--- src/rtl/lab5_mem_arbiter.sv ---
// lab5_mem_arbiter: two-requester round-robin arbiter and access sequencer
// placed in front of the single-ported Lab5Memory (256x32).
//
// Requesters A and B each present req/we/addr/wdata. One access at a time is
// issued to the memory port, and completion is signalled with a one-cycle ack.
// On a read, the data is returned in the requester's rdata register at the same
// time as the ack.
//
// Optional build macro: LAB5_ARB_STATS_EN
//   When defined, the module has two extra outputs, a_grants and b_grants.
//   These are 16-bit saturating counters of grants per requester.
//
// state  | meaning
// -------+------------------------------------------------------------------
// IDLE   | no access in flight; arbitrate on any req, latch the winner
// ISSUE  | memory port driven with latched addr/data, mem_write = latched we
// WAIT   | READ_LAT cycles for mem_dout; last WAIT edge captures read data
// ACK    | winner's ack high for exactly this cycle, then back to IDLE

module lab5_mem_arbiter #(
  parameter int AW       = 8,
  parameter int DW       = 32,
  parameter int READ_LAT = 1
) (
  input  logic          clk,
  input  logic          rst,
  input  logic          a_req,
  input  logic          a_we,
  input  logic [AW-1:0] a_addr,
  input  logic [DW-1:0] a_wdata,
  output logic          a_ack,
  output logic [DW-1:0] a_rdata,
  input  logic          b_req,
  input  logic          b_we,
  input  logic [AW-1:0] b_addr,
  input  logic [DW-1:0] b_wdata,
  output logic          b_ack,
  output logic [DW-1:0] b_rdata,
  output logic [AW-1:0] mem_addr,
  output logic          mem_write,
  output logic [DW-1:0] mem_in,
  input  logic [DW-1:0] mem_dout
`ifdef LAB5_ARB_STATS_EN
  ,
  output logic [15:0]   a_grants,
  output logic [15:0]   b_grants
`endif
);

  // The wait counter counts down from READ_LAT-1 to zero. It needs at least one bit.
  localparam int CW = (READ_LAT > 1) ? $clog2(READ_LAT) : 1;

  typedef enum logic [1:0] {
    IDLE  = 2'd0,
    ISSUE = 2'd1,
    WAIT  = 2'd2,
    ACK   = 2'd3
  } state_t;

  state_t        state;
  logic [CW-1:0] wait_cnt;
  logic          last_grant;  // 0 = A, 1 = B
  logic          grant_b;     // winner of the access currently in flight
  logic          cur_we;      // latched we of the access currently in flight
  logic          pick_b;
  logic          any_req;

  // Round-robin pick: a lone request wins. On a tie, the requester not served last wins.
  always_comb begin
    any_req = a_req | b_req;
    pick_b  = b_req & (~a_req | ~last_grant);
  end

  // Access sequencer. All memory-port and requester outputs are registered here.
  always_ff @(posedge clk or posedge rst) begin
    if (rst) begin
      state      <= IDLE;
      wait_cnt   <= '0;
      last_grant <= 1'b1;
      grant_b    <= 1'b0;
      cur_we     <= 1'b0;
      a_ack      <= 1'b0;
      b_ack      <= 1'b0;
      a_rdata    <= '0;
      b_rdata    <= '0;
      mem_addr   <= '0;
      mem_write  <= 1'b0;
      mem_in     <= '0;
    end else begin
      case (state)
        IDLE: begin
          if (any_req) begin
            grant_b    <= pick_b;
            last_grant <= pick_b;
            cur_we     <= pick_b ? b_we : a_we;
            mem_write  <= pick_b ? b_we : a_we;
            mem_addr   <= pick_b ? b_addr : a_addr;
            mem_in     <= pick_b ? b_wdata : a_wdata;
            state      <= ISSUE;
          end
        end
        ISSUE: begin
          // mem_addr/mem_in are left alone so the port stays quiet until the next grant.
          mem_write <= 1'b0;
          wait_cnt  <= CW'(READ_LAT - 1);
          state     <= WAIT;
        end
        WAIT: begin
          if (wait_cnt == '0) begin
            if (!cur_we) begin
              if (grant_b) b_rdata <= mem_dout;
              else         a_rdata <= mem_dout;
            end
            if (grant_b) b_ack <= 1'b1;
            else         a_ack <= 1'b1;
            state <= ACK;
          end else begin
            wait_cnt <= wait_cnt - CW'(1);
          end
        end
        ACK: begin
          a_ack <= 1'b0;
          b_ack <= 1'b0;
          state <= IDLE;
        end
        default: begin
          state <= IDLE;
        end
      endcase
    end
  end

`ifdef LAB5_ARB_STATS_EN
  // Per-requester grant counters. They are bumped on the IDLE->ISSUE edge and saturate at all-ones.
  always_ff @(posedge clk or posedge rst) begin
    if (rst) begin
      a_grants <= '0;
      b_grants <= '0;
    end else if (state == IDLE && any_req) begin
      if (pick_b) begin
        if (b_grants != 16'hFFFF) b_grants <= b_grants + 16'd1;
      end else begin
        if (a_grants != 16'hFFFF) a_grants <= a_grants + 16'd1;
      end
    end
  end
`endif

endmodule
--- config.mk ---
export PLATFORM = ihp-sg13g2
export DESIGN_NAME = lab5_mem_arbiter
export DESIGN_NICKNAME = d
export VERILOG_FILES = /design/src/rtl/lab5_mem_arbiter.sv
export SDC_FILE = /design/constraint.sdc
export NUM_CORES = 1
export LEC_CHECK = 0
export ABC_AREA = 1
export BUFFER_PORTS_ARGS = -buffer_cell sg13g2_buf_2
export CORE_ASPECT_RATIO = 1.2
export CORE_MARGIN = 30
export CORE_UTILIZATION = 45
export DETAILED_ROUTE_END_ITERATION = 10
export PLACE_DENSITY_LB_ADDON = 0.05
export SLEW_MARGIN = 10
export SYNTH_ARGS = -nofsm -noshare
export SYNTH_HDL_FRONTEND = slang
export SYNTH_SLANG_ARGS = --single-unit
--- constraint.sdc ---
create_clock -name clk -period 4.3 [get_ports clk]
set_input_delay 1.075 -clock clk [delete_from_list [all_inputs] [get_ports clk]]
set_output_delay 1.075 -clock clk [all_outputs]
set_load 0.02 [all_outputs]
==> results.txt, run 1 <==
Status: finished with violations
Violated checks: max-fanout violations
Core Util, Final: 0.587
Critical Path Source: rst
Main area contributors after synthesis: dfrbpq_1, nand2_1, nand3_1, o21ai_1, nand4_1
Post-CTS Setup Repair Bufs: 0
Clock latency on the worst-skew pair: 290 ps
Root Buffer: buf_8
CTS buffer count: 17
Switching Fraction: 0.290
DR pass1 iterations: 4
Buffers added on ports: 224
Worst setup SP type: input pin
Post-Syn Area per Cell: 18.0 um2
Clock Sinks: 112
Num rows: 41
Tot GR Track Use: 0.0762
Final Wtd Congestion: 0.605
Largest net degree at the start of global routing: 17
H-tree levels: 4
Main synth FF type: dfrbpq_1
Critical path fanouts, max: 8
Share of layout cells above drive strength 1: 0.318
Via Count: 4411
Worst Max-Slew Pin Slew: 336 ps
#FFs+latches synth: 112
Post-synth top cells: dfrbpq_1, nand2_1, nand3_1
Drt drc: 0
# resized after CTS: 0
Final setup vio count: 0
Core area: 20100 um2
Hold_buf cts: 0
Critical Path Sink Type: async pin
Comb pwr share: 0.301
Die footprint: 41000 um2
Diode count: 0
Synth Cell Area: 9100 um2
Sequential cell fraction of total power: 0.514
Worst r2r dst: b_rdata[16]
Die H: 216 um
Global route total overflow: 0
Skew final: 4.19 ps
Final slew viol count: 0
Int Pwr: 3.19 mW
Final wirelength: 23800 um
Initial DRC Count: 174
Distinct cells, synth: 17
Worst reg-to-reg path cell count: 8
TNS Setup: 0 ps
Fmax: 484 MHz
Crit path kind: in -> async
Most numerous cell in the Yosys netlist: dfrbpq_1
Tap Count: 0
Clock group share of total power: 0.185
Routed wirelength normalized by instance count: 30.4 um
Final cycle utilization of the critical path: 0.480
Max-cap violations: 0
Num ports: 225
Vias in the first global route: 4789
RSZ-0062 raised after global routing: no
Antenna violations before repair: 0
CP required: 4410 ps
Max IR drop VDD: 0.00676 V
Sw Pwr: 1.31 mW
Critical Path AT: 2170 ps
Area grow syn2layout: 29.5%
First-pass GRT wire length: 34100 um
# nets final: 902
Sequential share of the synthesized area: 0.603
Area fraction of the dominant cell type after synthesis: 0.603
Die X: 190 um
Post-DP HPWL: 20100 um
Starting Density: 0.453
Mapped Nets: 625
Worst setup path endpoint: mem_addr[3]
Reg2reg setup slack: 2600 ps
Pwr per Cell Area: 381 nW/um2
DRT antenna net count: 0
Syn. warnings: 1
Fin crit period: 2070 ps
CTS tree: done
Post-Synthesis Cells: 507
Clk buf depth: 2
Clock slew at reported path FFs: 30 ps
Min-Delay Path Class: reg -> reg
RR Startpoint: state[1]
Yosys top cell by area: dfrbpq_1
Max-fanout violation count: 1
Leak: 597 nW
DR vias/cell: 5.64
Final Hold Viols: 0
Worst slew margin: 0.866
[sequential cells by signal (all words and copies together) (netlist names)]
signal      count
a_ack           1
a_rdata        32
b_ack           1
b_rdata        32
cur_we          1
grant_b         1
last_grant      1
mem_addr        8
mem_in         32
mem_write       1
state           2
[area by class of cell]
class | count | area, um2
repair buffers | 298 | 2570
flip-flops and latches | 112 | 5490
inverters | 40 | 236
multi-input cells | 315 | 2750
clock buffers | 17 | 749
fillers | 1075 | 8300
[power groups by stage]
| stage | clock (mW) | combinational, mW | sequential (mW) |
|---|---|---|---|
| 6_report | 0.831 | 1.36 | 2.31 |
| 5_1_grt | 0.879 | 1.49 | 2.35 |
| 4_1_cts | 0.847 | 1.38 | 2.32 |
| 3_5_place_dp | 0 | 1.38 | 2.32 |
| 3_3_place_gp | 0 | 1.36 | 2.32 |
| 2_1_floorplan | 0 | 0.600 | 2.55 |
[kinds of logic (layout without fill, tap and decap cells)]
kind of cell	count (synthesis)	in the layout	synth area share
and+or+nand+nor	242	242	0.228
DFF	112	112	0.603
buffers and inverters	80	355	0.0957
AOI/OAI and AO/OA	72	72	0.0717
xor gates and xnor gates	1	1	0.00159
[per-layer routing]
| layer | vias to the layer above | track usage | wire, um |
|---|---|---|---|
| Metal3 | 51 | 0.132 | 11500 |
| Metal4 | 2 | 0.00155 | 284 |
| Metal5 | - | 0 | 14 |
| Metal2 | 2002 | 0.177 | 12000 |
| Metal1 | 2356 | - | - |
[how the worst min path moves through the flow]
stage / from / end / slack [ps] / cells after the start
floorplan: cur_we / cur_we / 270 / 2
global placement: a_rdata[7] / a_rdata[7] / 280 / 2
detailed placement: a_rdata[7] / a_rdata[7] / 280 / 2
CTS: b_ack / b_ack / 290 / 2
global route: b_rdata[2] / b_rdata[2] / 300 / 2
finish: a_rdata[9] / a_rdata[9] / 290 / 2
[worst max-delay path: stages]
cell   delay, ps
buf_2         60
inv_1        130
buf_1        230
buf_1        220
buf_1        210
buf_1        250
[layout by cell type, fill, tap and decap left out]
cell type  netlist  layout
o21ai_1         66      66
dfrbpq_1       112     112
buf_16           0      16
buf_1           12      74
buf_2            4     224
buf_8           18       1
nand4_1         40      40
nor2_2           4       4
inv_1           38      38
nand3_1         84      84
nand2_1        110     110
xor2_1           1       1
inv_8            1       1
a21oi_1          6       6
inv_4            1       1
nand2_2          2       2
nand2b_1         2       2
[through the flow]
step	hold slack, ps	std cells	area, um2	setup WS [ps]	power [mW]
finish	289	782	11800	2230	4.50
global route	304	782	11800	2150	4.72
CTS	291	782	11800	2220	4.54
detailed placement	281	765	11000	1930	3.70
global placement	277	765	11000	1970	3.68
floorplan	270	507	9100	1100	3.15
Note: power is estimated with default switching activity, not from simulation.
==> run 2, diff against run 1 <==
==> constraint.sdc (replaced) <==
create_clock -name clk -period 1.68 [get_ports clk]
set_input_delay 0.42 -clock clk [delete_from_list [all_inputs] [get_ports clk]]
set_output_delay 0.42 -clock clk [all_outputs]
set_load 0.02 [all_outputs]
==> results.txt, run 2 (synthesized netlist as in run 1, its figures left out) <==
Largest net degree at the start of global routing: 17 (unchanged)
Drt drc: 0 (unchanged)
Violated checks: max-fanout violations (unchanged)
Num ports: 225 (unchanged)
Critical Path AT: 1440 ps (was 2170 ps)
Final setup vio count: 0 (unchanged)
Final Hold Viols: 0 (unchanged)
H-tree levels: 4 (unchanged)
Pwr per Cell Area: 973 nW/um2 (was 381 nW/um2)
Worst slew margin: 0.881 (was 0.866)
# resized after CTS: 0 (unchanged)
Max-cap violations: 0 (unchanged)
Tap Count: 0 (unchanged)
CP max stage delay: 280 ps (was 250 ps)
Die H: 216 um (unchanged)
Most frequent cells in the layout: buf_2, dfrbpq_1, nand2_1, nand3_1, buf_1 (unchanged)
DRT antenna net count: 0 (unchanged)
Via Count: 4499 (was 4411)
Global route total overflow: 0 (unchanged)
DR vias/cell: 5.70 (was 5.64)
Commonest non-fill, non-tap cell in the layout: buf_2 (unchanged)
Status: finished with violations (unchanged)
Final slew viol count: 0 (unchanged)
Core area: 20100 um2 (unchanged)
Tot GR Track Use: 0.0790 (was 0.0762)
Share of layout cells above drive strength 1: 0.330 (was 0.318)
Buf/Inv on CP: 4 (was 6)
Final wirelength: 24500 um (was 23800 um)
Diode count: 0 (unchanged)
CP Cell Sequence: inv_4 -> nor2_2 -> nand3_1 -> buf_1 -> buf_2 -> buf_1 -> o21ai_1 (was buf_2 -> inv_1 -> buf_1 -> buf_1 -> buf_1 -> buf_1)
Clock latency on the worst-skew pair: 290 ps (about the same)
Critical Path Sink Type: flip-flop (was async pin)
First-pass GRT wire length: 35000 um (was 34100 um)
Post-DP HPWL: 20700 um (was 20100 um)
Multi-input gate area: 2750 um2 (unchanged)
Die X: 190 um (unchanged)
Clk buf depth: 2 (unchanged)
Worst Max-Slew Pin Slew: 299 ps (was 336 ps)
Placement Cell Area: 11100 um2 (was 11000 um2)
CP most frequent cell: buf_1 (unchanged)
# nets final: 909 (was 902)
Routed wirelength normalized by instance count: 31.0 um (was 30.4 um)
Fillers: 1117 (was 1075)
Design area: 11900 um2 (was 11800 um2)
Root Buffer: buf_8 (unchanged)
Register area: 5490 um2 (unchanged)
Die footprint: 41000 um2 (unchanged)
Max-fanout violation count: 1 (unchanged)
Vias in the first global route: 4745 (was 4789)
Critical path fanouts, max: 8 (unchanged)
CP required: 1840 ps (was 4410 ps)
CP top delay family: buffers and inverters (unchanged)
Skew final: 3.59 ps (was 4.19 ps)
Fmax: 785 MHz
Reg2reg setup slack: 410 ps (was 2600 ps)
Clock slew at reported path FFs: 30 ps (about the same)
Worst setup SP type: flip-flop (was input pin)
Post-CTS Setup Repair Bufs: 0 (unchanged)
DR pass1 iterations: 4 (unchanged)
TNS Setup: 0 ps (unchanged)
Final Wtd Congestion: 0.595 (was 0.605)
Slowest CP cell: dfrbpq_1 (was buf_1)
CTS tree: done (unchanged)
Largest registers: a_rdata x32, b_rdata x32, mem_in x32 (unchanged)
Hold_buf cts: 0 (unchanged)
Max IR drop VDD: 0.0305 V (was 0.00676 V)
RSZ-0062 raised after global routing: no (unchanged)
Crit path kind: reg -> reg (was in -> async)
Inst Count DP: 772 (was 765)
Antenna violations before repair: 0 (unchanged)
Starting Density: 0.453 (unchanged)
Clock Sinks: 112 (unchanged)
Buffers added on ports: 224 (unchanged)
Final cycle utilization of the critical path: 0.759
Area grow syn2layout: 30.5% (was 29.5%)
Leak: 583 nW (was 597 nW)
Num rows: 41 (unchanged)
Initial DRC Count: 213 (was 174)
CTS buffer count: 17 (unchanged)
Fin cells: 789 (was 782)
Fin crit period: 1270 ps
Min-Delay Path Class: reg -> reg (unchanged)
-- run 2: changes by cell type in the layout (fill, tap and decap cells not counted) --
cell,before,now
buf_1,74,71
buf_4,0,2
inv_2,0,1
inv_1,38,37
buf_2,224,231
buf_8,1,2
-- run 2: layout make-up --
cell class              count  area share
clock buffers              17      0.0631
repair buffers            305       0.224
inverters                  40      0.0200
flip-flops and latches    112       0.462
multi-input cells         315       0.231
-- run 2: metrics by stage --
stage	total power [mW]	util	setup WS (ps)	hold WS, ps
6_report	11.6	0.592	405	286
5_1_grt	12.2	0.592	225	291
4_1_cts	11.7	0.592	361	289
3_5_place_dp	9.52	0.554	228	280
3_3_place_gp	9.46	0.554	268	277
2_1_floorplan	8.05	-	70.9	270
-- run 2: tightest hold or removal path, cell delays in order (launching register included) --
cell      delay (ps)
dfrbpq_1         180
nand2_1           40
o21ai_1           40
-- run 2: worst paths after layout --
kind	start	to	depth (start not counted)
min in group asynchronous	rst	mem_in[23]	2
worst min-delay path	b_rdata[7]	b_rdata[7]	2
worst min register to register	b_rdata[7]	b_rdata[7]	2
worst max-delay path	state[1]	b_rdata[21]	7
max in group asynchronous	rst	b_rdata[16]	4
worst max register to register	state[1]	b_rdata[21]	7
-- run 2: metal layers --
layer   wire length, um  up-vias  track usage
Metal2            12800     2032        0.194
Metal4              736        0      0.00421
Metal1                -     2380            -
Metal3            11000       87        0.126
Metal5                0        -            0
-- run 2: power breakdown --
| group | internal, mW | switching [mW] |
|---|---|---|
| registers | 5.43 | 0.448 |
| logic | 1.35 | 2.20 |
| clock network | 1.42 | 0.706 |
| total | 8.20 | 3.36 |
==> run 3, diff against run 2 <==
==> constraint.sdc (replaced) <==
create_clock -name clk -period 1.05 [get_ports clk]
set_input_delay 0.2625 -clock clk [delete_from_list [all_inputs] [get_ports clk]]
set_output_delay 0.2625 -clock clk [all_outputs]
set_load 0.02 [all_outputs]
==> results.txt, run 3 (synthesized netlist as in run 1, its figures left out) <==
Status: finished with violations (unchanged)
Violated checks: max-fanout violations (unchanged)
WHS Path Cells: 3 (was 2)
H-tree levels: 4 (unchanged)
CP most frequent cell: nand3_1 (was buf_1)
Share of layout cells above drive strength 1: 0.377 (was 0.330)
Fin cells: 806 (was 789)
CP required: 1230 ps (was 1840 ps)
Largest registers: a_rdata x32, b_rdata x32, mem_in x32 (unchanged)
Fillers: 1092 (was 1117)
Final wirelength: 24600 um (was 24500 um)
Area grow syn2layout: 34.9% (was 30.5%)
Slowest CP cell: dfrbpq_2 (was dfrbpq_1)
Final Hold Viols: 0 (unchanged)
Final slew viol count: 0 (unchanged)
Clock latency on the worst-skew pair: 300 ps (was 290 ps)
Tap Count: 0 (unchanged)
Num ports: 225 (unchanged)
DR vias/cell: 5.71 (was 5.70)
Hold_sp: a_wdata[3] (was b_rdata[7])
Max IR drop VDD: 0.0196 V (was 0.0305 V)
Worst Max-Slew Pin Slew: 244 ps (was 299 ps)
Starting Density: 0.453 (unchanged)
CP Cell Sequence: inv_1 -> nand2_1 -> nor2_2 -> buf_4 -> buf_2 -> nand3_1 -> nand3_1 (was inv_4 -> nor2_2 -> nand3_1 -> buf_1 -> buf_2 -> buf_1 -> o21ai_1)
RR Startpoint: state[0] (was state[1])
Final cycle utilization of the critical path: 0.916 (was 0.759)
Clk buf depth: 2 (unchanged)
Diode count: 0 (unchanged)
CTS tree: done (unchanged)
Clock Sinks: 112 (unchanged)
Via Count: 4601 (was 4499)
Root Buffer: buf_8 (unchanged)
Die H: 216 um (unchanged)
Skew final: 4.62 ps (was 3.59 ps)
Worst-case hold path end point: mem_in[3] (was b_rdata[7])
Min-Delay Path Class: in -> reg (was reg -> reg)
CP top delay family: buffers and inverters (unchanged)
Clock slew at reported path FFs: 30 ps (about the same)
Buffers added on ports: 224 (unchanged)
Initial DRC Count: 215 (was 213)
First-pass GRT wire length: 35600 um (was 35000 um)
Global route total overflow: 0 (unchanged)
DR pass1 iterations: 4 (unchanged)
Post-DP HPWL: 20500 um (was 20700 um)
Worst r2r dst: mem_addr[0] (was b_rdata[21])
Hold_buf cts: 0 (unchanged)
Commonest non-fill, non-tap cell in the layout: buf_2 (unchanged)
Antenna violations before repair: 0 (unchanged)
Worst slew margin: 0.903 (was 0.881)
Drt drc: 0 (unchanged)
DRT antenna net count: 0 (unchanged)
Final setup vio count: 0 (unchanged)
Critical Path Sink Type: flip-flop (unchanged)
Fin crit period: 962 ps (was 1270 ps)
Worst reg-to-reg path cell count: 7 (unchanged)
Worst setup SP type: flip-flop (unchanged)
Critical path fanouts, max: 8 (unchanged)
Buf/Inv on CP: 3 (was 4)
CTS buffer count: 17 (unchanged)
Leak: 572 nW (was 583 nW)
Fmax: 1040 MHz (was 785 MHz)
Max-cap violations: 0 (unchanged)
Die X: 190 um (unchanged)
CP max stage delay: 220 ps (was 280 ps)
Num rows: 41 (unchanged)
# nets final: 926 (was 909)
Tot GR Track Use: 0.0797 (was 0.0790)
Final Wtd Congestion: 0.593 (was 0.595)
Max-fanout violation count: 1 (unchanged)
Inst Count DP: 782 (was 772)
Core area: 20100 um2 (unchanged)
RSZ-0062 raised after global routing: yes (was no)
Die footprint: 41000 um2 (unchanged)
Crit path kind: reg -> reg (unchanged)
Reg2reg setup slack: 90 ps (was 410 ps)
Pwr per Cell Area: 1540 nW/um2 (was 973 nW/um2)
Vias in the first global route: 4853 (was 4745)
Largest net degree at the start of global routing: 17 (unchanged)
Routed wirelength normalized by instance count: 30.5 um (was 31.0 um)
Most frequent cells in the layout: buf_2, nand2_1, dfrbpq_1, nand3_1, o21ai_1 (was buf_2, dfrbpq_1, nand2_1, nand3_1, buf_1)
Critical Path AT: 1140 ps (was 1440 ps)
Total power: 18.9 mW (was 11.6 mW)
[run 3: cell types whose count changed in the layout (fill, tap and decap cells not counted)]
cell	delta
inv_4	+1
buf_1	-25
buf_2	+25
dfrbpq_1	-2
inv_2	-1
buf_4	+6
dfrbpq_2	+2
buf_8	+11
[run 3: routing by layer]
layer   up-vias  track usage  routed length, um
Metal5        -            0                  0
Metal1     2410            -                  -
Metal4        0      0.00155                417
Metal3       82        0.127              11200
Metal2     2109        0.199              13000
[run 3: how the worst max path moves through the flow]
stage             start           to  slack (ps)  depth (start not counted)
2_1_floorplan       rst        a_ack         100                          1
3_3_place_gp      b_req   mem_in[23]           6                          7
3_5_place_dp      b_req  mem_addr[0]         -20                          7
4_1_cts        state[1]  b_rdata[27]          20                          6
5_1_grt        state[0]   mem_in[28]          -3                          7
6_report       state[0]  mem_addr[0]          90                          7
[run 3: cell type report]
cell class,instances,area [um2],area share
Clock buffer,17,749,0.0610
Inverter,40,241,0.0196
Multi-Input combinational cell,315,2750,0.224
Sequential cell,112,5490,0.447
Timing Repair Buffer,322,3060,0.249
[run 3: tightest hold or removal path, cell delays in order]
cell and delay [ps]:
buf_2 60, nand3_1 40, nand3_1 60
[run 3: metrics by stage]
| step | util | setup slack [ps] | hold WS, ps | TNS [ps] | instance area (um2) |
|---|---|---|---|---|---|
| after floorplan | - | 95.6 | 270 | 0 | 9110 |
| after global placement | 0.570 | 6.07 | 276 | 0 | 11500 |
| after detailed placement | 0.570 | -17.1 | 279 | -152 | 11500 |
| after CTS | 0.608 | 15.2 | 137 | 0 | 12200 |
| after global routing | 0.612 | -3.42 | 130 | -3.42 | 12300 |
| final | 0.612 | 88.0 | 158 | 0 | 12300 |
[run 3: power breakdown]
part	internal, mW	switching [mW]	total, mW
sequential	8.70	0.729	9.43
clock	2.28	1.13	3.41
combinational	2.52	3.58	6.11
[run 3: repair_timing]
| item | CTS | global route |
|---|---|---|
| pin swaps | 1 | 3 |
| gates resized for setup | 2 | 10 |
| endpoints found under the setup margin | 9 | 55 |
| setup buffers | 0 | 7 |
